This design was run with a modified .lib file in place of the original IHP SG13G2 PDK's. Gate delays, capacitances and power were changed (see the excerpt below), so these are not the results of the original IHP SG13G2. The PDK's .lef, .gds and wire RC files are unchanged.

### config.mk
export PLATFORM = ihp-sg13g2
export DESIGN_NAME = pattern_tx
export DESIGN_NICKNAME = d
export VERILOG_FILES = /design/src/rtl/pattern_tx_pkg.sv /design/src/rtl/pattern_tx_ctr.sv /design/src/rtl/pattern_tx.sv
export SDC_FILE = /design/constraint.sdc
export NUM_CORES = 1
export LEC_CHECK = 0
export ABC_AREA = 1
export BUFFER_PORTS_ARGS = -buffer_cell sg13g2_buf_2
export CELL_PAD_IN_SITES_DETAIL_PLACEMENT = 1
export CELL_PAD_IN_SITES_GLOBAL_PLACEMENT = 2
export CORE_UTILIZATION = 39
export DETAILED_ROUTE_END_ITERATION = 12
export GPL_TIMING_DRIVEN = 0
export HOLD_SLACK_MARGIN = 0.1
export LIB_FILES = /design/modified/sg13g2_stdcell_typ_1p20V_25C.lib
export PLACE_DENSITY_LB_ADDON = 0.1
export SLEW_MARGIN = 15
export SYNTH_ARGS = -nofsm -noshare
export SYNTH_HDL_FRONTEND = slang
export SYNTH_SLANG_ARGS = --single-unit
### constraint.sdc
create_clock -name clk -period 4.05 [get_ports clk]
set_input_delay 0.81 -clock clk [delete_from_list [all_inputs] [get_ports clk]]
set_output_delay 0.81 -clock clk [all_outputs]
set_load 0.005 [all_outputs]
### src/rtl/pattern_tx_pkg.sv
// rtl/pattern_tx_pkg.sv - shared state encoding and default frame for the serial pattern transmitter
package pattern_tx_pkg;

    localparam int STATE_W = 3;

    // Default frame recognised by the downstream serial sequence detector
    localparam logic [4:0] DEF_PATTERN = 5'b11010;

    typedef enum logic [STATE_W-1:0] {
        ST_IDLE  = 3'd0,
        ST_SHIFT = 3'd1,
        ST_PAR   = 3'd2,
        ST_GAP   = 3'd3,
        ST_DONE  = 3'd4
    } state_t;

endpackage

### src/rtl/pattern_tx_ctr.sv
// rtl/pattern_tx_ctr.sv - loadable down-counter with zero flag, used for bit index, gap and repeat
module pattern_tx_ctr #(
    parameter int N = 4
) (
    input  logic         clk,
    input  logic         reset,
    input  logic         load,
    input  logic [N-1:0] load_val,
    input  logic         dec,
    output logic [N-1:0] count,
    output logic         zero
);

    // Load wins over decrement; decrement holds at zero so the counter never wraps
    always_ff @(posedge clk) begin
        if (reset) begin
            count <= '0;
        end else if (load) begin
            count <= load_val;
        end else if (dec && (count != '0)) begin
            count <= count - 1'b1;
        end
    end

    assign zero = (count == '0);

endmodule

### src/rtl/pattern_tx.sv
// rtl/pattern_tx.sv - serial pattern transmitter, MSB-first frames with repeat and idle gap; PATTERN_TX_PARITY_EN adds an even-parity bit per frame
module pattern_tx
    import pattern_tx_pkg::*;
#(
    parameter int             W   = 5,
    parameter int             RW  = 4,
    parameter int             GW  = 4,
    parameter logic [W-1:0]   DEF = W'(DEF_PATTERN)
) (
    input  logic          clk,
    input  logic          reset,
    input  logic          start,
    input  logic          pat_sel,
    input  logic [W-1:0]  pattern_in,
    input  logic [RW-1:0] repeat_in,
    input  logic [GW-1:0] gap_in,
    input  logic          abort,
    output logic          out,
    output logic          out_valid,
    output logic          frame_start,
    output logic          busy,
    output logic          done
);

    localparam int BW = $clog2(W);

    state_t        state;
    logic [W-1:0]  pat_q;
    logic [GW-1:0] gap_q;
    logic [W-1:0]  sel_pat;

    logic [BW-1:0] bit_cnt;
    logic [GW-1:0] gap_cnt;
    logic [RW-1:0] rep_cnt;
    logic          bit_zero;
    logic          gap_zero;
    logic          rep_zero;

    logic accept;
    logic frame_end;
    logic more_frames;
    logic next_frame;
    logic bit_load;
    logic bit_dec;
    logic gap_load;
    logic gap_dec;
    logic rep_load;
    logic rep_dec;

    // Only the zero flags of the gap and repeat counters matter here
    logic unused_cnt;
    assign unused_cnt = ^{gap_cnt, rep_cnt};

    assign sel_pat = pat_sel ? pattern_in : DEF;

    // Sequencing events shared by the FSM and the three counters
    always_comb begin
        accept      = 1'b0;
        frame_end   = 1'b0;
        more_frames = 1'b0;
        next_frame  = 1'b0;
        bit_load    = 1'b0;
        bit_dec     = 1'b0;
        gap_load    = 1'b0;
        gap_dec     = 1'b0;
        rep_load    = 1'b0;
        rep_dec     = 1'b0;

        accept = (state == ST_IDLE) && start;
`ifdef PATTERN_TX_PARITY_EN
        frame_end = (state == ST_PAR);
`else
        frame_end = (state == ST_SHIFT) && bit_zero;
`endif
        more_frames = frame_end && !rep_zero;
        next_frame  = (more_frames && (gap_q == '0)) || ((state == ST_GAP) && gap_zero);

        bit_load = accept || next_frame;
        bit_dec  = (state == ST_SHIFT) && !bit_zero;
        gap_load = more_frames && (gap_q != '0);
        gap_dec  = (state == ST_GAP) && !gap_zero;
        rep_load = accept;
        rep_dec  = more_frames;
    end

    pattern_tx_ctr #(.N(BW)) u_bit_ctr (
        .clk      (clk),
        .reset    (reset),
        .load     (bit_load),
        .load_val (BW'(W - 1)),
        .dec      (bit_dec),
        .count    (bit_cnt),
        .zero     (bit_zero)
    );

    // Loaded with gap-1 so the zero flag marks the final idle cycle
    pattern_tx_ctr #(.N(GW)) u_gap_ctr (
        .clk      (clk),
        .reset    (reset),
        .load     (gap_load),
        .load_val (gap_q - 1'b1),
        .dec      (gap_dec),
        .count    (gap_cnt),
        .zero     (gap_zero)
    );

    // Holds the number of frames still to send after the current one
    pattern_tx_ctr #(.N(RW)) u_rep_ctr (
        .clk      (clk),
        .reset    (reset),
        .load     (rep_load),
        .load_val (repeat_in),
        .dec      (rep_dec),
        .count    (rep_cnt),
        .zero     (rep_zero)
    );

    // Transmit FSM with registered serial outputs; reset beats abort beats start
    always_ff @(posedge clk) begin
        if (reset) begin
            state       <= ST_IDLE;
            pat_q       <= '0;
            gap_q       <= '0;
            out         <= 1'b0;
            out_valid   <= 1'b0;
            frame_start <= 1'b0;
            busy        <= 1'b0;
            done        <= 1'b0;
        end else if (abort && (state != ST_IDLE)) begin
            state       <= ST_IDLE;
            out         <= 1'b0;
            out_valid   <= 1'b0;
            frame_start <= 1'b0;
            busy        <= 1'b0;
            done        <= 1'b0;
        end else if (accept) begin
            pat_q       <= sel_pat;
            gap_q       <= gap_in;
            out         <= sel_pat[W-1];
            out_valid   <= 1'b1;
            frame_start <= 1'b1;
            busy        <= 1'b1;
            state       <= ST_SHIFT;
        end else if (next_frame) begin
            out         <= pat_q[W-1];
            out_valid   <= 1'b1;
            frame_start <= 1'b1;
            state       <= ST_SHIFT;
        end else if (frame_end) begin
            out         <= 1'b0;
            out_valid   <= 1'b0;
            frame_start <= 1'b0;
            if (rep_zero) begin
                busy  <= 1'b0;
                done  <= 1'b1;
                state <= ST_DONE;
            end else begin
                state <= ST_GAP;
            end
        end else begin
            frame_start <= 1'b0;
            case (state)
                ST_SHIFT: begin
                    if (!bit_zero) begin
                        out <= pat_q[bit_cnt - 1'b1];
                    end
`ifdef PATTERN_TX_PARITY_EN
                    else begin
                        out   <= ^pat_q;
                        state <= ST_PAR;
                    end
`endif
                end
                ST_DONE: begin
                    done  <= 1'b0;
                    state <= ST_IDLE;
                end
                ST_GAP: begin
                    out       <= 1'b0;
                    out_valid <= 1'b0;
                end
                default: begin
                    out       <= 1'b0;
                    out_valid <= 1'b0;
                end
            endcase
        end
    end

endmodule

### ihp-sg13g2_excerpts/config.mk
# Excerpt of ihp-sg13g2/config.mk
# A value set with ?= is a default, which the design's own settings replace.
export DONT_USE_CELLS += \
sg13g2_lgcp_1 \
sg13g2_sighold \
sg13g2_slgcp_1 \
sg13g2_dfrbp_2
export IO_PLACER_V ?= Metal2
export IO_PLACER_H ?= Metal3
export CORE_MARGIN ?= 17.5
export PLACE_DENSITY ?= 0.65
export MIN_ROUTING_LAYER    ?= Metal2
export MAX_ROUTING_LAYER    ?= Metal5
### ihp-sg13g2_excerpts/tech.lef
# Excerpt of ihp-sg13g2/lef/sg13g2_tech.lef
LAYER Metal1
  TYPE ROUTING ;
  DIRECTION HORIZONTAL ;
  PITCH 0.42 ;
  WIDTH 0.16 ;
END Metal1
LAYER Metal2
  TYPE ROUTING ;
  DIRECTION VERTICAL ;
  PITCH 0.48 ;
  WIDTH 0.20 ;
END Metal2
LAYER Metal3
  TYPE ROUTING ;
  DIRECTION HORIZONTAL ;
  PITCH 0.42 ;
  WIDTH 0.20 ;
END Metal3
LAYER Metal4
  TYPE ROUTING ;
  DIRECTION VERTICAL ;
  PITCH 0.48 ;
  WIDTH 0.20 ;
END Metal4
LAYER Metal5
  TYPE ROUTING ;
  DIRECTION HORIZONTAL ;
  PITCH 0.42 ;
  WIDTH 0.20 ;
END Metal5
# Excerpt of ihp-sg13g2/lef/sg13g2_stdcell.lef
SITE CoreSite
  CLASS CORE ;
  SIZE 0.48 BY 3.78 ;
END CoreSite
### ihp-sg13g2_excerpts/setRC.tcl
# Excerpt of ihp-sg13g2/setRC.tcl
# Resistance in kohm and capacitance in pF, per um of wire. Final timing uses extracted values instead.
set_layer_rc -layer Metal2 -resistance 2.53519E-03 -capacitance 1.69121E-04
set_layer_rc -layer Metal3 -resistance 1.54329E-03 -capacitance 1.82832E-04
set_layer_rc -layer Metal4 -resistance 6.31424E-04 -capacitance 1.66454E-04
set_layer_rc -layer Metal5 -resistance 6.84051E-04 -capacitance 8.57431E-05
set_wire_rc -signal -resistance 2.07259E-03 -capacitance 1.73072E-04
set_wire_rc -clock -resistance 2.48603E-03 -capacitance 1.44812E-04
### ihp-sg13g2_excerpts/modified/cells.lib
/* modified .lib: these are not the original PDK's values */
/* An excerpt, not the whole library; the values are the modified ones that the flow read. It holds,
   for a selection of cell families, the type with the most total area after synthesis of run 1.
   Some cells of the worst setup path after synthesis of run 1 are included. Some of that path's
   arcs have their delay table, with only the index points near the path's slews and loads. Where
   several tables fit an arc's edges, the slowest sets its delay; tables that set no delay on this
   path are left out. Further tables are examples, with their first few index points only. Other
   cells, attributes and tables are omitted. */
/* /design/modified/sg13g2_stdcell_typ_1p20V_25C.lib (modified) */
library (sg13g2_stdcell_typ_1p20V_25C) {
  delay_model : table_lookup;
  capacitive_load_unit (1,pf);
  leakage_power_unit : "1pW";
  time_unit : "1ns";
  voltage_unit : "1V";
  input_threshold_pct_fall : 50;
  input_threshold_pct_rise : 50;
  nom_voltage : 1.2;
  output_threshold_pct_fall : 50;
  output_threshold_pct_rise : 50;
  slew_lower_threshold_pct_fall : 20;
  slew_lower_threshold_pct_rise : 20;
  slew_upper_threshold_pct_fall : 80;
  slew_upper_threshold_pct_rise : 80;
  power_lut_template (POWER_7x7ds1) {
    variable_1 : input_transition_time;
    variable_2 : total_output_net_capacitance;
  }
  lu_table_template (TIMING_DELAY_7x7ds1) {
    variable_1 : input_net_transition;
    variable_2 : total_output_net_capacitance;
  }
  power_lut_template (passive_POWER_7x1ds1) {
    variable_1 : input_transition_time;
  }
  cell (sg13g2_a21oi_1) {
    area : 9.072;
    cell_leakage_power : 136.228;
    pin (Y) {
      direction : "output";
      function : "!((A1*A2)+B1)";
      timing () {
        related_pin : "B1";
        timing_sense : negative_unate;
        timing_type : combinational;
        when : "(A1 * !A2)";
        cell_rise (TIMING_DELAY_7x7ds1) {
          index_1 ("0.0966, 0.174, 0.3294");
          index_2 ("0.001, 0.0234");
          values ( \
            "0.13866, 0.413451", \
            "0.170842, 0.478643", \
            "0.214256, 0.595064" \
          );
        }
        cell_fall (TIMING_DELAY_7x7ds1) {
          index_1 ("0.0966, 0.174, 0.3294");
          index_2 ("0.001, 0.0234");
          values ( \
            "0.0854541, 0.233815", \
            "0.107946, 0.300737", \
            "0.136893, 0.401107" \
          );
        }
      }
    }
    pin (A1) {
      direction : "input";
      capacitance : 0.00346601;
    }
    pin (A2) {
      direction : "input";
      capacitance : 0.00350691;
    }
    pin (B1) {
      direction : "input";
      capacitance : 0.00331003;
    }
  }
  cell (sg13g2_and3_1) {
    area : 12.7008;
    cell_leakage_power : 209.727;
    pin (X) {
      direction : "output";
      function : "(A*B*C)";
      timing () {
        related_pin : "A";
        timing_sense : positive_unate;
        timing_type : combinational;
        cell_rise (TIMING_DELAY_7x7ds1) {
          index_1 ("0.0186, 0.0966");
          index_2 ("0.001, 0.0234, 0.039");
          values ( \
            "0.111476, 0.20523, 0.259744", \
            "0.150908, 0.245294, 0.300166" \
          );
        }
      }
    }
    pin (A) {
      direction : "input";
      capacitance : 0.00304286;
    }
    pin (B) {
      direction : "input";
      capacitance : 0.00301729;
    }
    pin (C) {
      direction : "input";
      capacitance : 0.00302698;
    }
  }
  cell (sg13g2_buf_1) {
    area : 7.2576;
    cell_leakage_power : 221.737;
    pin (X) {
      direction : "output";
      function : "A";
    }
    pin (A) {
      direction : "input";
      capacitance : 0.00262553;
    }
  }
  cell (sg13g2_buf_2) {
    area : 9.072;
    pin (X) {
      direction : "output";
      function : "A";
      timing () {
        related_pin : "A";
        timing_sense : positive_unate;
        timing_type : combinational;
        cell_rise (TIMING_DELAY_7x7ds1) {
          index_1 ("0.0186, 0.0966, 0.174");
          index_2 ("0.001, 0.0468");
          values ( \
            "0.0998016, 0.22464", \
            "0.166445, 0.293207", \
            "0.209565, 0.338964" \
          );
        }
      }
    }
    pin (A) {
      direction : "input";
      capacitance : 0.00303834;
    }
  }
  cell (sg13g2_dfrbpq_1) {
    area : 48.9888;
    cell_leakage_power : 551.357;
    pin (Q) {
      direction : "output";
      function : "IQ";
      timing () {
        related_pin : "CLK";
        timing_sense : non_unate;
        timing_type : rising_edge;
        cell_rise (TIMING_DELAY_7x7ds1) {
          index_1 ("0.0186, 0.0966, 0.174");
          index_2 ("0.001, 0.0234, 0.039");
          values ( \
            "0.206332, 0.292454, 0.349631", \
            "0.255926, 0.342807, 0.400137", \
            "0.289809, 0.37653, 0.433846" \
          );
        }
      }
    }
    pin (CLK) {
      direction : "input";
      capacitance : 0.00282507;
      internal_power () {
        rise_power (passive_POWER_7x1ds1) {
          index_1 ("0.0186, 0.0966");
          values ( \
            "0.00784323, 0.00756895" \
          );
        }
      }
    }
    pin (D) {
      direction : "input";
      capacitance : 0.00144801;
    }
    pin (RESET_B) {
      direction : "input";
      capacitance : 0.00518839;
    }
    ff (IQ,IQN) {
      clear : "RESET_B'";
      clocked_on : "CLK";
      next_state : "D";
    }
  }
  cell (sg13g2_inv_1) {
    area : 5.4432;
    cell_leakage_power : 86.3144;
    pin (Y) {
      direction : "output";
      function : "!(A)";
      internal_power () {
        related_pin : "A";
        rise_power (POWER_7x7ds1) {
          index_1 ("0.0186, 0.0966");
          index_2 ("0.001, 0.0234, 0.039");
          values ( \
            "0.00103249, 0.00132772, 0.00132366", \
            "0.00103219, 0.00116338, 0.00121551" \
          );
        }
      }
    }
    pin (A) {
      direction : "input";
      capacitance : 0.00266673;
    }
  }
  cell (sg13g2_inv_2) {
    area : 7.2576;
    pin (Y) {
      direction : "output";
      function : "!(A)";
      timing () {
        related_pin : "A";
        timing_sense : negative_unate;
        timing_type : combinational;
        cell_rise (TIMING_DELAY_7x7ds1) {
          index_1 ("0.174, 0.3294, 0.6408");
          index_2 ("0.001, 0.0468");
          values ( \
            "0.056204, 0.217743", \
            "0.068645, 0.288438", \
            "0.082638, 0.390399" \
          );
        }
      }
    }
    pin (A) {
      direction : "input";
      capacitance : 0.00527764;
    }
  }
  cell (sg13g2_nand2_1) {
    area : 7.2576;
    cell_leakage_power : 139.742;
    pin (Y) {
      direction : "output";
      function : "!(A*B)";
    }
    pin (A) {
      direction : "input";
      capacitance : 0.00360741;
    }
    pin (B) {
      direction : "input";
      capacitance : 0.00372265;
    }
  }
  cell (sg13g2_nand2_2) {
    area : 10.8864;
    pin (Y) {
      direction : "output";
      function : "!(A*B)";
      timing () {
        related_pin : "B";
        timing_sense : negative_unate;
        timing_type : combinational;
        cell_fall (TIMING_DELAY_7x7ds1) {
          index_1 ("0.0186, 0.0966");
          index_2 ("0.001, 0.0468");
          values ( \
            "0.0660734, 0.262374", \
            "0.11299, 0.335201" \
          );
        }
      }
    }
    pin (A) {
      direction : "input";
      capacitance : 0.00698952;
    }
    pin (B) {
      direction : "input";
      capacitance : 0.00714141;
    }
  }
  cell (sg13g2_nor2_1) {
    area : 7.2576;
    cell_leakage_power : 122.727;
    pin (Y) {
      direction : "output";
      function : "!(A+B)";
      timing () {
        related_pin : "A";
        timing_sense : negative_unate;
        timing_type : combinational;
        cell_rise (TIMING_DELAY_7x7ds1) {
          index_1 ("0.0186, 0.0966");
          index_2 ("0.001, 0.0234, 0.039");
          values ( \
            "0.0687946, 0.283584, 0.430821", \
            "0.107601, 0.334626, 0.482358" \
          );
        }
      }
    }
    pin (A) {
      direction : "input";
      capacitance : 0.00346638;
    }
    pin (B) {
      direction : "input";
      capacitance : 0.00332773;
    }
  }
  cell (sg13g2_o21ai_1) {
    area : 9.072;
    cell_leakage_power : 279.874;
    pin (Y) {
      direction : "output";
      function : "!((A1+A2)*B1)";
      timing () {
        related_pin : "A1";
        timing_sense : negative_unate;
        timing_type : combinational;
        cell_rise (TIMING_DELAY_7x7ds1) {
          index_1 ("0.0186, 0.0966, 0.174");
          index_2 ("0.001, 0.0234, 0.039");
          values ( \
            "0.0768677, 0.257171, 0.380632", \
            "0.109651, 0.294437, 0.418223", \
            "0.130967, 0.32633, 0.450569" \
          );
        }
      }
      internal_power () {
        related_pin : "B1";
        rise_power (POWER_7x7ds1) {
          index_1 ("0.0186, 0.0966");
          index_2 ("0.001, 0.0234");
          values ( \
            "0.0017434, 0.00227209", \
            "0.00158552, 0.00202911" \
          );
        }
      }
    }
    pin (A1) {
      direction : "input";
      capacitance : 0.00407958;
    }
    pin (A2) {
      direction : "input";
      capacitance : 0.00404213;
    }
    pin (B1) {
      direction : "input";
      capacitance : 0.00388365;
    }
  }
  cell (sg13g2_tiehi) {
    area : 7.2576;
    cell_leakage_power : 99.8737;
    pin (L_HI) {
      direction : "output";
      function : "1";
    }
  }
  cell (sg13g2_xnor2_1) {
    area : 14.5152;
    cell_leakage_power : 225.93;
    pin (Y) {
      direction : "output";
      function : "!(A^B)";
      timing () {
        related_pin : "A";
        timing_sense : non_unate;
        timing_type : combinational;
        cell_rise (TIMING_DELAY_7x7ds1) {
          index_1 ("0.0186, 0.0966");
          index_2 ("0.001, 0.0234");
          values ( \
            "0.0886656, 0.303856", \
            "0.133559, 0.35629" \
          );
        }
      }
    }
    pin (A) {
      direction : "input";
      capacitance : 0.00646506;
    }
    pin (B) {
      direction : "input";
      capacitance : 0.00585156;
    }
  }
}
The following results are with the modified .lib, not the original.
Yosys cells after proc, flatten, opt, wreduce, memory -nomap -nowiden

Cells that the tools add are included.

Register bits after elaboration: 28
Input bits: 18
Output and inout port bits: 5

Add/sub/neg operators: 4
$lt $le $gt $ge: 1
Equal/unequal tests: 8
Muxes and demuxes: 32
Bitwise logic cells: 3
Reduce and logical (&&, ||, !) cells: 42

Operators by type and width:

| kind                | count |
|---|---|
| $mux 1              | 20 |
| $mux 4              | 4 |
| $reduce_bool 4->1   | 4 |
| $mux 3              | 5 |
| $logic_and 1x1->1   | 12 |
| $logic_not 4->1     | 3 |
| $reduce_bool 2->1   | 6 |
| $sub 4x1->4 const B | 3 |
| $logic_not 3->1     | 2 |
| $reduce_bool 3->1   | 2 |
| $reduce_or 2->1     | 3 |
| $mux 5              | 1 |
| $ne 5x5->1 const B  | 1 |
| $lt 3x4->1 const B  | 1 |
| $ne 2x2->1 const B  | 2 |
| $ne 4x1->1 const B  | 1 |
| $ne 4x4->1 const B  | 1 |
| $reduce_and 2->1    | 2 |
| $reduce_and 4->1    | 1 |
| $reduce_or 4->1     | 1 |
| $bmux 1 s3          | 1 |
| $eq 3x1->1 const B  | 1 |
| $eq 3x2->1 const B  | 1 |
| $eq 3x3->1 const B  | 1 |
| 6 further kinds     | 11 |

Longest topological paths before layout

Gate-level depths: netlist of run 1.

Depth after elaboration: 8
Mapped depth: 12

Hierarchy

A second synthesis of run 1 with hierarchy kept.

Cell total of the unflattened synthesis: 242
Area total of the unflattened synthesis: 3,108.1 um^2

Modules (own cells, without submodules):

| module                          | times used | cells an instance | area an instance (um^2) |
|---|---|---|---|
| pattern_tx                      | 1          | 124               | 1,736.4 |
| pattern_tx_ctr at u_gap_ctr ... | 2          | 43                | 502.6 |
| pattern_tx_ctr at u_bit_ctr     | 1          | 32                | 366.5 |

Worst setup path after synthesis of run 1

No wires, ideal clock.

Path type: input to register
From: input port start
To: register u_rep_ctr.count[2]
Arrival time: 1.802 ns
Required time: 3.850 ns
Slack: 2.048 ns
Cell stages on the path: 6
Path buffers: 1
Cell sequence: nand2_2 -> inv_2 -> buf_2 -> a21oi_1 -> a21oi_1 -> a21oi_1

Cells in the longest elaborated chain, start to end: 2

Ends and longest elaborated chain:

| item                                               | line                 | source |
|---|---|---|
| start, declared                                    | pattern_tx.sv:12     | `input logic start,` |
| $logic_and 1x1->1 (*)                              | pattern_tx.sv:69     | `accept = (state == ST_IDLE) && start;` |
| $mux 4 / $reduce_bool 2->1 (equally long branches) | n/a                  |  |
| end signal, assigned                               | pattern_tx_ctr.sv:19 | `count <= load_val;` |
| end signal, assigned                               | pattern_tx_ctr.sv:21 | `count <= count - 1'b1;` |
| end, declared                                      | pattern_tx_ctr.sv:10 | `output logic [N-1:0] count,` |

Mark *: on every way between the ends. The rest lies on a longest branch, timed or not.
A chain may end at the register's enable or synchronous reset.

Worst setup path in the final report of run 1

From: register u_rep_ctr.count[0]
To: register state[0]

Cells in the longest elaborated chain, start to end: 7

Ends and longest elaborated chain:

| item                 | line                 | source |
|---|---|---|
| $logic_not 4->1 (*)  | pattern_tx_ctr.sv:25 | `assign zero = (count == '0);` |
| $logic_not 1->1      | pattern_tx.sv:75     | `more_frames = frame_end && !rep_zero;` |
| $logic_and 1x1->1    | pattern_tx.sv:75     |  |
| $logic_and 1x1->1    | pattern_tx.sv:76     | `next_frame = (more_frames && (gap_q == '0)) \|\| ((state == ST_GAP) && gap_zero);` |
| $logic_or 1x1->1     | pattern_tx.sv:76     |  |
| $mux 1               | pattern_tx.sv:144    | `end else if (next_frame) begin` |
| $mux 1               | pattern_tx.sv:136    | `end else if (accept) begin` |
| end signal, assigned | pattern_tx.sv:143    | `state <= ST_SHIFT;` |
| end signal, assigned | pattern_tx.sv:148    | `state <= ST_SHIFT;` |
| end signal, assigned | pattern_tx.sv:156    | `state <= ST_DONE;` |
| end, declared        | pattern_tx.sv:27     | `state_t state;` |

Marked as above.

The excerpt's cells in the synthesized netlist of run 1

Instances and area:

| cell             | count | area of all instances (um^2) |
|---|---|---|
| dfrbpq_1         | 28    | 1,371.7 |
| o21ai_1          | 38    | 344.7 |
| inv_1            | 44    | 239.5 |
| a21oi_1          | 18    | 163.3 |
| nand2_1          | 18    | 130.6 |
| nor2_1           | 16    | 116.1 |
| and3_1           | 4     | 50.8 |
| xnor2_1          | 2     | 29.0 |
| buf_1            | 2     | 14.5 |
| nand2_2          | 1     | 10.9 |
| buf_2            | 1     | 9.1 |
| inv_2            | 1     | 7.3 |
| tiehi            | 1     | 7.3 |
| other types (14) | 32    | 337.5 |
| all cells        | 206   | 2,832.3 |

Cell delays on the worst setup path before layout of run 1

No wires, ideal clock.

Path type: input to register
Arrival at the input port: 0.8100 ns

Arc by arc:

| cell    | arc     | edge in and out | slew at the input (ns) | load (pF) | arc delay (ns) |
|---|---|---|---|---|---|
| nand2_2 | B -> Y  | rise -> fall    | 0.0000                 | 0.0286    | 0.1695 |
| inv_2   | A -> Y  | fall -> rise    | 0.2213                 | 0.0130    | 0.1071 |
| buf_2   | A -> X  | rise -> rise    | 0.0901                 | 0.0375    | 0.2618 |
| a21oi_1 | B1 -> Y | rise -> fall    | 0.1549                 | 0.0032    | 0.1205 |
| a21oi_1 | B1 -> Y | fall -> rise    | 0.1143                 | 0.0034    | 0.1767 |
| a21oi_1 | A1 -> Y | rise -> fall    | 0.1378                 | 0.0015    | 0.1567 |

Arrival time: 1.8024 ns
Required time: 3.8503 ns
Slack: 2.0480 ns

The following results are with the modified .lib, not the original.
==> results of run 1 <==
-- state kept, by name (all words and copies together), names as in the netlist --
| register | count |
|---|---|
| busy | 1 |
| done | 1 |
| frame_start | 1 |
| gap_q | 4 |
| out | 1 |
| out_valid | 1 |
| pat_q | 5 |
| state | 3 |
| u_bit_ctr.count | 3 |
| u_gap_ctr.count | 4 |
| u_rep_ctr.count | 4 |
-- worst max-delay path, stage by stage, from the launching register on --
cell	delay, ns
dfrbpq_1	0.30
nor2_1	0.21
nand2_1	0.32
o21ai_1	0.19
buf_4	0.26
buf_1	0.39
o21ai_1	0.22
nor2_2	0.33
inv_1	0.21
nor3_1	0.21
nor3_1	0.12
-- layout make-up --
cell class              count  area [um2]
plain buffers               4        38.1
fillers                   542        3740
clock buffers               5        72.6
flip-flops and latches     28        1370
repair buffers             26         229
tie cells                  28         203
multi-input cells         127        1160
inverters                  46         258
-- cells by family (layout without fill, tap and decap cells) --
kind of cell           count (synthesis)  after routing  share of synthesized area, %
flip-flops                            28             28                          48.4
other                                  1             28                         0.256
buffers and inverters                 50             81                          10.4
AO/OA/AOI/OAI                         59             59                          19.3
AND/OR/NAND/NOR                       65             65                          20.0
XOR/XNOR                               3              3                          1.54
-- cells in the mapped netlist --
library cell / count
buf_4: 1
nor2_2: 2
nand2_2: 1
and3_1: 4
inv_4: 1
and4_1: 1
buf_1: 2
nor3_1: 10
nor4_1: 2
and2_1: 2
a21o_1: 2
a21oi_1: 18
nand3_1: 6
nor2_1: 16
inv_1: 44
xnor2_1: 2
buf_2: 1
and2_2: 1
dfrbpq_1: 28
nor3_2: 1
nand2b_1: 1
tiehi: 1
a221oi_1: 1
o21ai_1: 38
inv_2: 1
xor2_1: 1
nand2_1: 18
-- final timing paths --
path                                          from  endpoint  slack (ns)  depth (start not counted)
worst max-delay path            u_rep_ctr.count[0]  state[0]        1.13                         10
worst min-delay path                      pat_q[3]  pat_q[3]        0.48                          2
worst max register to register  u_rep_ctr.count[0]  state[0]        1.13                         10
worst min register to register            pat_q[3]  pat_q[3]        0.48                          2
-- metal layers --
layer | GRT usage (%) | routed length, um | vias up
Metal5 | 0 | 0 | -
Metal2 | 14.3 | 3060 | 592
Metal3 | 8.30 | 2190 | 4
Metal4 | 0 | 11 | 0
Metal1 | - | - | 778
-- stage by stage --
| stage | cell area (um2) | setup slack, ns | utilization (%) |
|---|---|---|---|
| after floorplan | 3030 | 2.05 | - |
| after global placement | 3230 | 1.54 | 45.7 |
| after detailed placement | 3260 | 1.17 | 46.1 |
| after CTS | 3330 | 1.14 | 47.1 |
| after global routing | 3330 | 0.780 | 47.1 |
| final | 3330 | 1.13 | 47.1 |
-- report_power, final --
part	total, mW	internal [mW]	switching (mW)
sequential	0.376	0.337	0.0386
combinational	0.318	0.104	0.214
clock	0.0973	0.0382	0.0588
total	0.791	0.479	0.311
==> qor.csv, run 1 <==
stage;metric;value;unit
run_status;status;finished clean;
power;pwr dens;238;mW/mm2
global_routing;pin count of the biggest net entering global routing;9;
sta;Slew HR;83.7;%
power;Max VDD drop;1110;uV
route;DRC Markers;0;
synth;top-area cell type share of the netlist area;48.4;%
synth;Seq/Total Area, Yosys;48.4;%
sta;final slew viol count;0;
sta;Worst-Margin Slew;0.409;ns
finish;most frequent cells in the layout;44 x inv_1, 38 x o21ai_1, 28 x dfrbpq_1, 28 x tiehi, 23 x buf_2;
global_routing;global-route wire length before repair;8830;um
finish;Area Growth Syn to Fin;17.6;%
sta;Final setup viols;0;
floorplan;# rows;22;
worst_setup_path;critical path arrival;3.13;ns
floorplan;Die Ht;120;um
route;average wire per standard cell;20.0;um
cts;Reg clk slew, reported paths;0.09;ns
worst_setup_path;Crit Path Class;reg -> reg;
route;post-DR vias/cell;5.20;
place;Port Buffer Count;22;
finish;n_diodes;0;
worst_setup_path;Setup crit end kind;register;
cts;CTS root buffer;buf_4;
finish;commonest non-fill, non-tap cell in the layout;inv_1;
global_routing;vias in the first global route;1496;
worst_hold_path;Worst Hold Class;reg -> reg;
sta;Hold WS;0.477;ns
synth;Synth area leader;dfrbpq_1;
global_routing;GRT overflow;0;
cts;CTS Buffer Depth;2;
global_routing;antenna violations before repair;0;
floorplan;number of tapcells;0;
place;Final HPWL DP;4270;um
cts;total CTS buffers;5;
synth;Synth Area per Inst;13.7;um2
cts;H-tree depth;2;
power;Pwr Total;0.791;mW
floorplan;Ports;23;
cts;Worst-Skew Late Latency;0.39;ns
cts;hold buffer count at cts;0;
cts;CTS resizes;0;
synth;Cells after Synth;206;
synth;Seq cells post-synth;28;
place;placed insts;259;
sta;Achievable Freq;0.342;GHz
finish;layout cell share with drive strength beyond 1;13.6;%
sta;final hold vios;0;
route;Via Count;1374;
cts;CTS tree;built;
synth;Netlist Area Pre-Place;0.00283;mm2
sta;Setup Skew;0.00516;ns
job;Max Cap Violations;0;
synth;yosys warns;1;
route;DR pass1 iterations;4;
worst_setup_path;worst-path fanout max;8;
route;DR iter-0 viols;70;
sta;final worst path period share;72.1;%
cts;clock sink total;28;
finish;Nets;284;
cts;Post-CTS Setup Bufs;0;
floorplan;Die Width;120;um
worst_setup_path;Data required, critical path;4.26;ns
floorplan;die area;0.0145;mm2
finish;final std cells w/o fill;264;
sta;Setup TNS Final;0;ns
synth;dominant cells by area after synthesis;dfrbpq_1 48%, o21ai_1 12%, inv_1 8.5%;
global_routing;Global Route Usage Sum;5.47;%
place;Final Wtd Congestion;0.461;
power;static leakage;364;nW
route;post-route ant nets;0;
route;Total Wirelength;5270;um
worst_setup_path;Startpoint Class;register;
sta;crit path time final;2.92;ns
sta;max-fanout violation count;0;
floorplan;Initial Utilization;40.1;%
sta;unrepaired setup endpoints after global routing;false;
floorplan;core area;0.00707;mm2
synth;Distinct cells, synth;27;
(Power assumes the default switching activity.)
==> inputs of run 2 (changes only) <==
--- a/config.mk
+++ b/config.mk
@@ -5,11 +5,11 @@
 export SDC_FILE = /design/constraint.sdc
 export NUM_CORES = 1
 export LEC_CHECK = 0
-export ABC_AREA = 1
+export ABC_AREA = 0
 export BUFFER_PORTS_ARGS = -buffer_cell sg13g2_buf_2
 export CELL_PAD_IN_SITES_DETAIL_PLACEMENT = 1
 export CELL_PAD_IN_SITES_GLOBAL_PLACEMENT = 2
-export CORE_UTILIZATION = 39
+export CORE_UTILIZATION = 34
 export DETAILED_ROUTE_END_ITERATION = 12
 export GPL_TIMING_DRIVEN = 0
 export HOLD_SLACK_MARGIN = 0.1
==> constraint.sdc (replaced) <==
create_clock -name clk -period 2.37 [get_ports clk]
set_input_delay 0.474 -clock clk [delete_from_list [all_inputs] [get_ports clk]]
set_output_delay 0.474 -clock clk [all_outputs]
set_load 0.005 [all_outputs]
The following results are with the modified .lib, not the original.
==> qor.csv, run 2 <==
stage;metric;value;unit;change
worst_setup_path;CP top delay family;simple AND/OR/NAND/NOR gates;;unchanged
worst_setup_path;critical-path cell list;nor3_2 -> nand4_1 -> buf_4 -> or3_1 -> a221oi_1 -> or3_1 -> a21oi_2;;was nor2_1 -> nand2_1 -> o21ai_1 -> buf_4 -> buf_1 -> o21ai_1 -> nor2_2 -> inv_1 -> nor3_1 -> nor3_1
sta;final worst path period share;97.7;%;was 72.1%
worst_setup_path;reg2reg start;u_bit_ctr.count[1];;was u_rep_ctr.count[0]
synth;yosys warns;1;;unchanged
floorplan;Die Ht;126;um;was 120 um
synth;Synth Area per Inst;15.6;um2;was 13.7 um2
synth;dominant cells by area after synthesis;dfrbpq_1 49%, a21oi_1 7.2%, nor2_1 5.5%;;was dfrbpq_1 48%, o21ai_1 12%, inv_1 8.5%
sta;Setup Skew;0.00538;ns;was 0.00516 ns
place;Area after DPL;0.00323;mm2;was 0.00326 mm2
worst_hold_path;worst hold path stage count;3;;was 2
synth;Netlist Area Pre-Place;0.00279;mm2;was 0.00283 mm2
place;Final Wtd Congestion;0.486;;was 0.461
sta;Worst-Margin Slew;0.639;ns;was 0.409 ns
worst_setup_path;Register-to-Register Setup Slack;0.05;ns;was 1.13 ns
worst_setup_path;Levels on crit path;7;;was 10
finish;most frequent cells in the layout;34 x buf_1, 28 x tiehi, 24 x buf_2, 21 x a21oi_1;;was 44 x inv_1, 38 x o21ai_1, 28 x dfrbpq_1, 28 x tiehi, 23 x buf_2
worst_setup_path;reg2reg path depth;7;;was 10
job;Max Cap Violations;0;;unchanged
finish;Biggest register;pat_q;;unchanged
synth;Synth area leader;dfrbpq_1;;unchanged
route;DRC Markers;0;;unchanged
cts;hold buffer count at cts;0;;unchanged
cts;H-tree depth;2;;unchanged
synth;Cells after Synth;179;;was 206
run_status;status;finished clean;;unchanged
cts;clock sink total;28;;unchanged
route;DR pass1 iterations;4;;unchanged
route;Detail Route Metal3 WL;2880;um;was 2190 um
finish;number of flip-flops in the largest register;5;;unchanged
worst_setup_path;Crit Path Class;reg -> reg;;unchanged
route;post-route ant nets;0;;unchanged
route;Total Wirelength;6550;um;was 5270 um
place;Final HPWL DP;4730;um;was 4270 um
cts;total CTS buffers;5;;unchanged
finish;post-route cell area;0.00356;mm2;was 0.00333 mm2
sta;final hold vios;0;;unchanged
worst_setup_path;CP peak stage delay;0.40;ns;was 0.39 ns
route;Via Count;1496;;was 1,374
floorplan;Die Width;126;um;was 120 um
worst_setup_path;beginning of the critical path;u_bit_ctr.count[1];;was u_rep_ctr.count[0]
global_routing;antenna violations before repair;0;;unchanged
sta;Final setup viols;0;;unchanged
sta;crit path time final;2.32;ns;was 2.92 ns
cts;CTS root buffer;buf_4;;unchanged
worst_setup_path;worst-path fanout max;6;;was 8
route;post-DR vias/cell;5.67;;was 5.20
worst_setup_path;Buf/Inv on CP;1;;was 3
cts;CTS tree;built;;unchanged
route;DR iter-0 viols;45;;was 70
finish;commonest non-fill, non-tap cell in the layout;buf_1;;was inv_1
finish;area of the multi-input gates;0.00130;mm2;was 0.00116 mm2
floorplan;die area;0.0158;mm2;was 0.0145 mm2
finish;final core utilization;45.4;%;was 47.1%
place;Port Buffer Count;21;;was 22
worst_setup_path;slowest CP cell;a221oi_1;;was buf_1
synth;Seq cells post-synth;28;;unchanged
floorplan;number of tapcells;0;;unchanged
sta;Slew HR;74.5;%;was 83.7%
worst_hold_path;Worst Min Path Start;repeat_in[0];;was pat_q[3]
cts;Worst-Skew Late Latency;0.39;ns;about the same
global_routing;pin count of the biggest net entering global routing;9;;unchanged
global_routing;Global Route Usage Sum;5.71;%;was 5.47%
worst_setup_path;Data required, critical path;2.60;ns;was 4.26 ns
finish;Area Growth Syn to Fin;27.6;%;was 17.6%
synth;top-area cell type share of the netlist area;49.2;%;was 48.4%
finish;n_diodes;0;;unchanged
floorplan;core area;0.00785;mm2;was 0.00707 mm2
worst_setup_path;critical path arrival;2.55;ns;was 3.13 ns
worst_setup_path;Startpoint Class;register;;unchanged
finish;Sequential Area;0.00139;mm2;was 0.00137 mm2
sta;max-fanout violation count;0;;unchanged
synth;most common cell in the synthesized netlist;dfrbpq_1;;was inv_1
route;average wire per standard cell;24.8;um;was 20.0 um
finish;layout cell share with drive strength beyond 1;21.6;%;was 13.6%
cts;CTS Buffer Depth;2;;unchanged
route;Metal4 wire len;78;um;was 11 um
global_routing;global-route wire length before repair;9890;um;was 8830 um
power;static leakage;429;nW;was 364 nW
place;pre-CTS setup slack;-0.708;ns;was 1.17 ns
worst_hold_path;Worst Hold Class;in -> reg;;was reg -> reg
finish;fillers;585;;was 542
synth;synth cell count leaders;28 x dfrbpq_1, 22 x a21oi_1, 21 x nor2_1;;was 44 x inv_1, 38 x o21ai_1, 28 x dfrbpq_1
power;Max VDD drop;2600;uV;was 1110 uV
floorplan;# rows;23;;was 22
synth;Seq/Total Area, Yosys;49.2;%;was 48.4%
route;Metal2 WL;3590;um;was 3060 um
sta;Achievable Freq;0.432;GHz;was 0.342 GHz
synth;Distinct cells, synth;31;;was 27
global_routing;vias in the first global route;1555;;was 1,496
worst_setup_path;cell mode on critical path;or3_1;;
sta;unrepaired setup endpoints after global routing;true;;was false
sta;final slew viol count;0;;unchanged
worst_setup_path;Setup crit end kind;register;;unchanged
worst_setup_path;RR Endpoint;u_gap_ctr.count[3];;was state[0]
finish;Nets;284;;unchanged
global_routing;GRT overflow;0;;unchanged
floorplan;Ports;23;;unchanged
floorplan;Initial Utilization;35.6;%;was 40.1%
cts;Reg clk slew, reported paths;0.09;ns;about the same
power;pwr dens;378;mW/mm2;was 238 mW/mm2
sta;Setup TNS Final;0;ns;unchanged
sta;setup ws final;0.0543;ns;was 1.13 ns
sta;Hold WS;0.412;ns;was 0.477 ns
synth;dominant synthesized flop cell;dfrbpq_1;;unchanged
worst_hold_path;Hold Path Sink;u_rep_ctr.count[0];;was pat_q[3]
run 2: layout make-up:
cell class / instances / area share [%]
plain buffers: 5 / 1.68
clock buffers: 5 / 2.04
tie cells: 28 / 5.71
repair buffers: 57 / 13.8
inverters: 7 / 1.07
flip-flops and latches: 28 / 39.1
multi-input cells: 134 / 36.6
run 2: kinds of logic (layout without fill, tap and decap cells):
kind of cell    Yosys count  in the layout  synth area share (%)
simple gates             85             85                  27.3
other cells               1             28                 0.260
mux                       1              1                 0.650
buf+inv                  16             74                  5.14
xor+xnor                  2              2                  1.04
compound gates           46             46                  16.4
flops                    28             28                  49.2
run 2: worst max-delay path by stage:
stage,endpoint,slack [ns]
5_1_grt,u_gap_ctr.count[3],-0.11
3_3_place_gp,u_gap_ctr.count[3],-0.17
3_5_place_dp,gap_q[0],-0.71
6_report,u_gap_ctr.count[3],0.05
4_1_cts,u_gap_ctr.count[3],0.01
2_1_floorplan,u_gap_ctr.count[3],0.08
run 2: power by group:
group,internal [mW],switching [mW]
registers,0.554,0.0570
logic,0.227,0.338
clock network,0.0653,0.104
run 2: repair_timing:
| item | 4_1_cts | 5_1_grt |
|---|---|---|
| pin swaps | 9 | 12 |
| gates resized for setup | 24 | 7 |
| endpoints found under the setup margin | 25 | 14 |
| setup buffers | 17 | 13 |
run 2: metrics by stage:
step | total power, mW | std cells
detailed placement | 1.09 | 234
CTS | 1.33 | 254
global placement | 1.05 | 227
finish | 1.35 | 264
floorplan | 0.935 | 206
global route | 1.44 | 264
run 2: tightest hold or removal path: stages:
cell and delay, ns:
buf_2 0.10, o21ai_1 0.11, a21oi_1 0.08
run 2: per-layer routing:
layer,part of all wire (%),global-route usage [%],vias up
Metal3,44,9.32,18
Metal4,1.2,0.121,0
Metal2,55,14.0,682
Metal5,0,0,-
Metal1,-,-,796
==> inputs of run 3 (changes only) <==
--- a/config.mk
+++ b/config.mk
@@ -9,6 +9,7 @@
 export BUFFER_PORTS_ARGS = -buffer_cell sg13g2_buf_2
 export CELL_PAD_IN_SITES_DETAIL_PLACEMENT = 1
 export CELL_PAD_IN_SITES_GLOBAL_PLACEMENT = 2
+export CORE_ASPECT_RATIO = 1.2
 export CORE_UTILIZATION = 34
 export DETAILED_ROUTE_END_ITERATION = 12
 export GPL_TIMING_DRIVEN = 0
The following results are with the modified .lib, not the original.
==> qor.csv, run 3 (synthesized netlist as in run 2, its figures left out) <==
stage;metric;value;unit;change
sta;final worst path period share;97.7;%;about the same
worst_hold_path;Worst Hold Class;in -> reg;;unchanged
route;Via Count;1450;;was 1,496
cts;total CTS buffers;5;;unchanged
power;Clk pwr share;12.8;%;was 12.6%
sta;Slew HR;79.9;%;was 74.5%
floorplan;Die Width;118;um;was 126 um
finish;layout cell share with drive strength beyond 1;20.4;%;was 21.6%
route;DR iter-0 viols;88;;was 45
sta;Achievable Freq;0.432;GHz;about the same
finish;most frequent cells in the layout;29 x buf_1, 28 x tiehi, 24 x buf_2, 22 x a21oi_1;;was 34 x buf_1, 28 x tiehi, 24 x buf_2, 21 x a21oi_1
sta;Setup Skew;0.00806;ns;was 0.00538 ns
place;Area after DPL;0.00323;mm2;unchanged
floorplan;die area;0.0158;mm2;about the same
power;Reg power frac;47.0;%;was 45.4%
sta;crit path time final;2.32;ns;about the same
finish;n_diodes;0;;unchanged
global_routing;pin count of the biggest net entering global routing;9;;unchanged
run_status;status;finished clean;;unchanged
cts;CTS root buffer;buf_4;;unchanged
cts;H-tree depth;2;;unchanged
worst_setup_path;Setup crit end kind;register;;unchanged
global_routing;vias in the first global route;1549;;was 1,555
finish;number of flip-flops in the largest register;5;;unchanged
finish;post-route cell area;0.00352;mm2;was 0.00356 mm2
power;Internal;0.836;mW;was 0.846 mW
cts;Reg clk slew, reported paths;0.09;ns;about the same
floorplan;# rows;25;;was 23
sta;final slew viol count;0;;unchanged
route;post-route ant nets;0;;unchanged
sta;final hold vios;0;;unchanged
place;Final Wtd Congestion;0.484;;was 0.486
worst_setup_path;Startpoint Class;register;;unchanged
power;Comb pwr share;40.2;%;was 41.9%
floorplan;number of tapcells;0;;unchanged
floorplan;core area;0.00776;mm2;was 0.00785 mm2
power;Sw Share;36.0;%;was 37.1%
finish;Nets;280;;was 284
power;pwr dens;372;mW/mm2;was 378 mW/mm2
sta;Worst-Margin Slew;0.503;ns;was 0.639 ns
global_routing;global-route wire length before repair;9550;um;was 9890 um
cts;Worst-Skew Late Latency;0.39;ns;about the same
sta;Final setup viols;0;;unchanged
route;Metal2 WL;3030;um;was 3590 um
finish;final std cells w/o fill;260;;was 264
worst_setup_path;Crit Path Class;reg -> reg;;unchanged
floorplan;Die Ht;134;um;was 126 um
route;Metal4 wire len;121;um;was 78 um
power;Max VDD drop;2630;uV;was 2600 uV
global_routing;antenna violations before repair;0;;unchanged
place;Final HPWL DP;4610;um;was 4730 um
job;Max Cap Violations;0;;unchanged
finish;Biggest register;pat_q;;unchanged
cts;clock sink total;28;;unchanged
route;post-DR vias/cell;5.58;;was 5.67
power;NetSw;0.470;mW;was 0.499 mW
place;Port Buffer Count;21;;unchanged
floorplan;Initial Utilization;36.0;%;was 35.6%
route;DR pass1 iterations;4;;unchanged
floorplan;Ports;23;;unchanged
global_routing;Global Route Usage Sum;5.39;%;was 5.71%
route;average wire per standard cell;22.7;um;was 24.8 um
route;Detail Route Metal3 WL;2740;um;was 2880 um
worst_setup_path;critical path arrival;2.51;ns;was 2.55 ns
cts;CTS tree;built;;unchanged
finish;Area Growth Syn to Fin;26.0;%;was 27.6%
power;static leakage;424;nW;was 429 nW
sta;max-fanout violation count;0;;unchanged
route;Total Wirelength;5890;um;was 6550 um
global_routing;GRT overflow;0;;unchanged
sta;unrepaired setup endpoints after global routing;true;;unchanged
worst_setup_path;worst-path fanout max;7;;was 6
cts;CTS Buffer Depth;2;;unchanged
worst_setup_path;Data required, critical path;2.56;ns;was 2.60 ns
finish;commonest non-fill, non-tap cell in the layout;buf_1;;unchanged
place;placed insts;234;;unchanged
route;DRC Markers;0;;unchanged
[run 3: cell types whose count changed in the layout (fill, tap and decap cells not counted), sizes merged]
| cell | before | now |
|---|---|---|
| buf | 67 | 63 |
[run 3: final cells by class]
class	count	area, um2
fill	584	4240
sequential	28	1390
multi-input combinational	134	1300
timing repair buffer	52	459
tie	28	203
clock buffer	5	72.6
buffer	6	59.9
inverter	7	38.1
[run 3: path summary, 6_finish.rpt]
kind                            slack (ns)          startpoint  cells after the start            endpoint
worst max-delay path                  0.05  u_bit_ctr.count[1]                      7  u_gap_ctr.count[3]
worst min-delay path                  0.42           gap_in[3]                      3            gap_q[3]
worst max register to register        0.05  u_bit_ctr.count[1]                      7  u_gap_ctr.count[3]
worst min register to register        0.50            pat_q[3]                      2            pat_q[3]
[run 3: timing repair]
item / CTS / global route
setup endpoints to repair: 26 / 10
pin swaps: 11 / 8
hold buffers: 0 / 0
setup buffers: 13 / 12
resized for setup: 20 / 8
[run 3: per-layer routing]
layer / global-route usage, % / part of all wire [%]
Metal5: 0 / 0
Metal3: 8.97 / 47
Metal4: 0.0610 / 2.1
Metal2: 13.1 / 51
[run 3: metrics by stage]
| stage | setup TNS, ns | total power, mW | utilization (%) | worst slack (ns) | hold slack (ns) |
|---|---|---|---|---|---|
| 3_3_place_gp | -0.255 | 1.05 | 41.0 | -0.169 | 0.451 |
| 4_1_cts | -0.0420 | 1.30 | 44.4 | -0.0351 | 0.412 |
| 5_1_grt | -0.162 | 1.41 | 45.3 | -0.0926 | 0.414 |
| 6_report | 0 | 1.31 | 45.3 | 0.0546 | 0.423 |
| 2_1_floorplan | 0 | 0.935 | - | 0.0811 | 0.429 |
| 3_5_place_dp | -7.69 | 1.08 | 41.6 | -0.706 | 0.472 |
[run 3: critical path, stage by stage (launching register included)]
cell	delay (ns)
dfrbpq_2	0.29
nor3_2	0.23
nand4_1	0.32
buf_4	0.28
or3_1	0.24
a221oi_1	0.35
or3_1	0.30
a21oi_2	0.12
[run 3: power groups by stage]
stage	Clock, mW	Sequential (mW)	Combinational (mW)
after global placement	0	0.618	0.432
after global routing	0.193	0.622	0.593
after floorplan	0	0.605	0.330
final	0.168	0.614	0.525
after detailed placement	0	0.622	0.456
after CTS	0.180	0.614	0.510
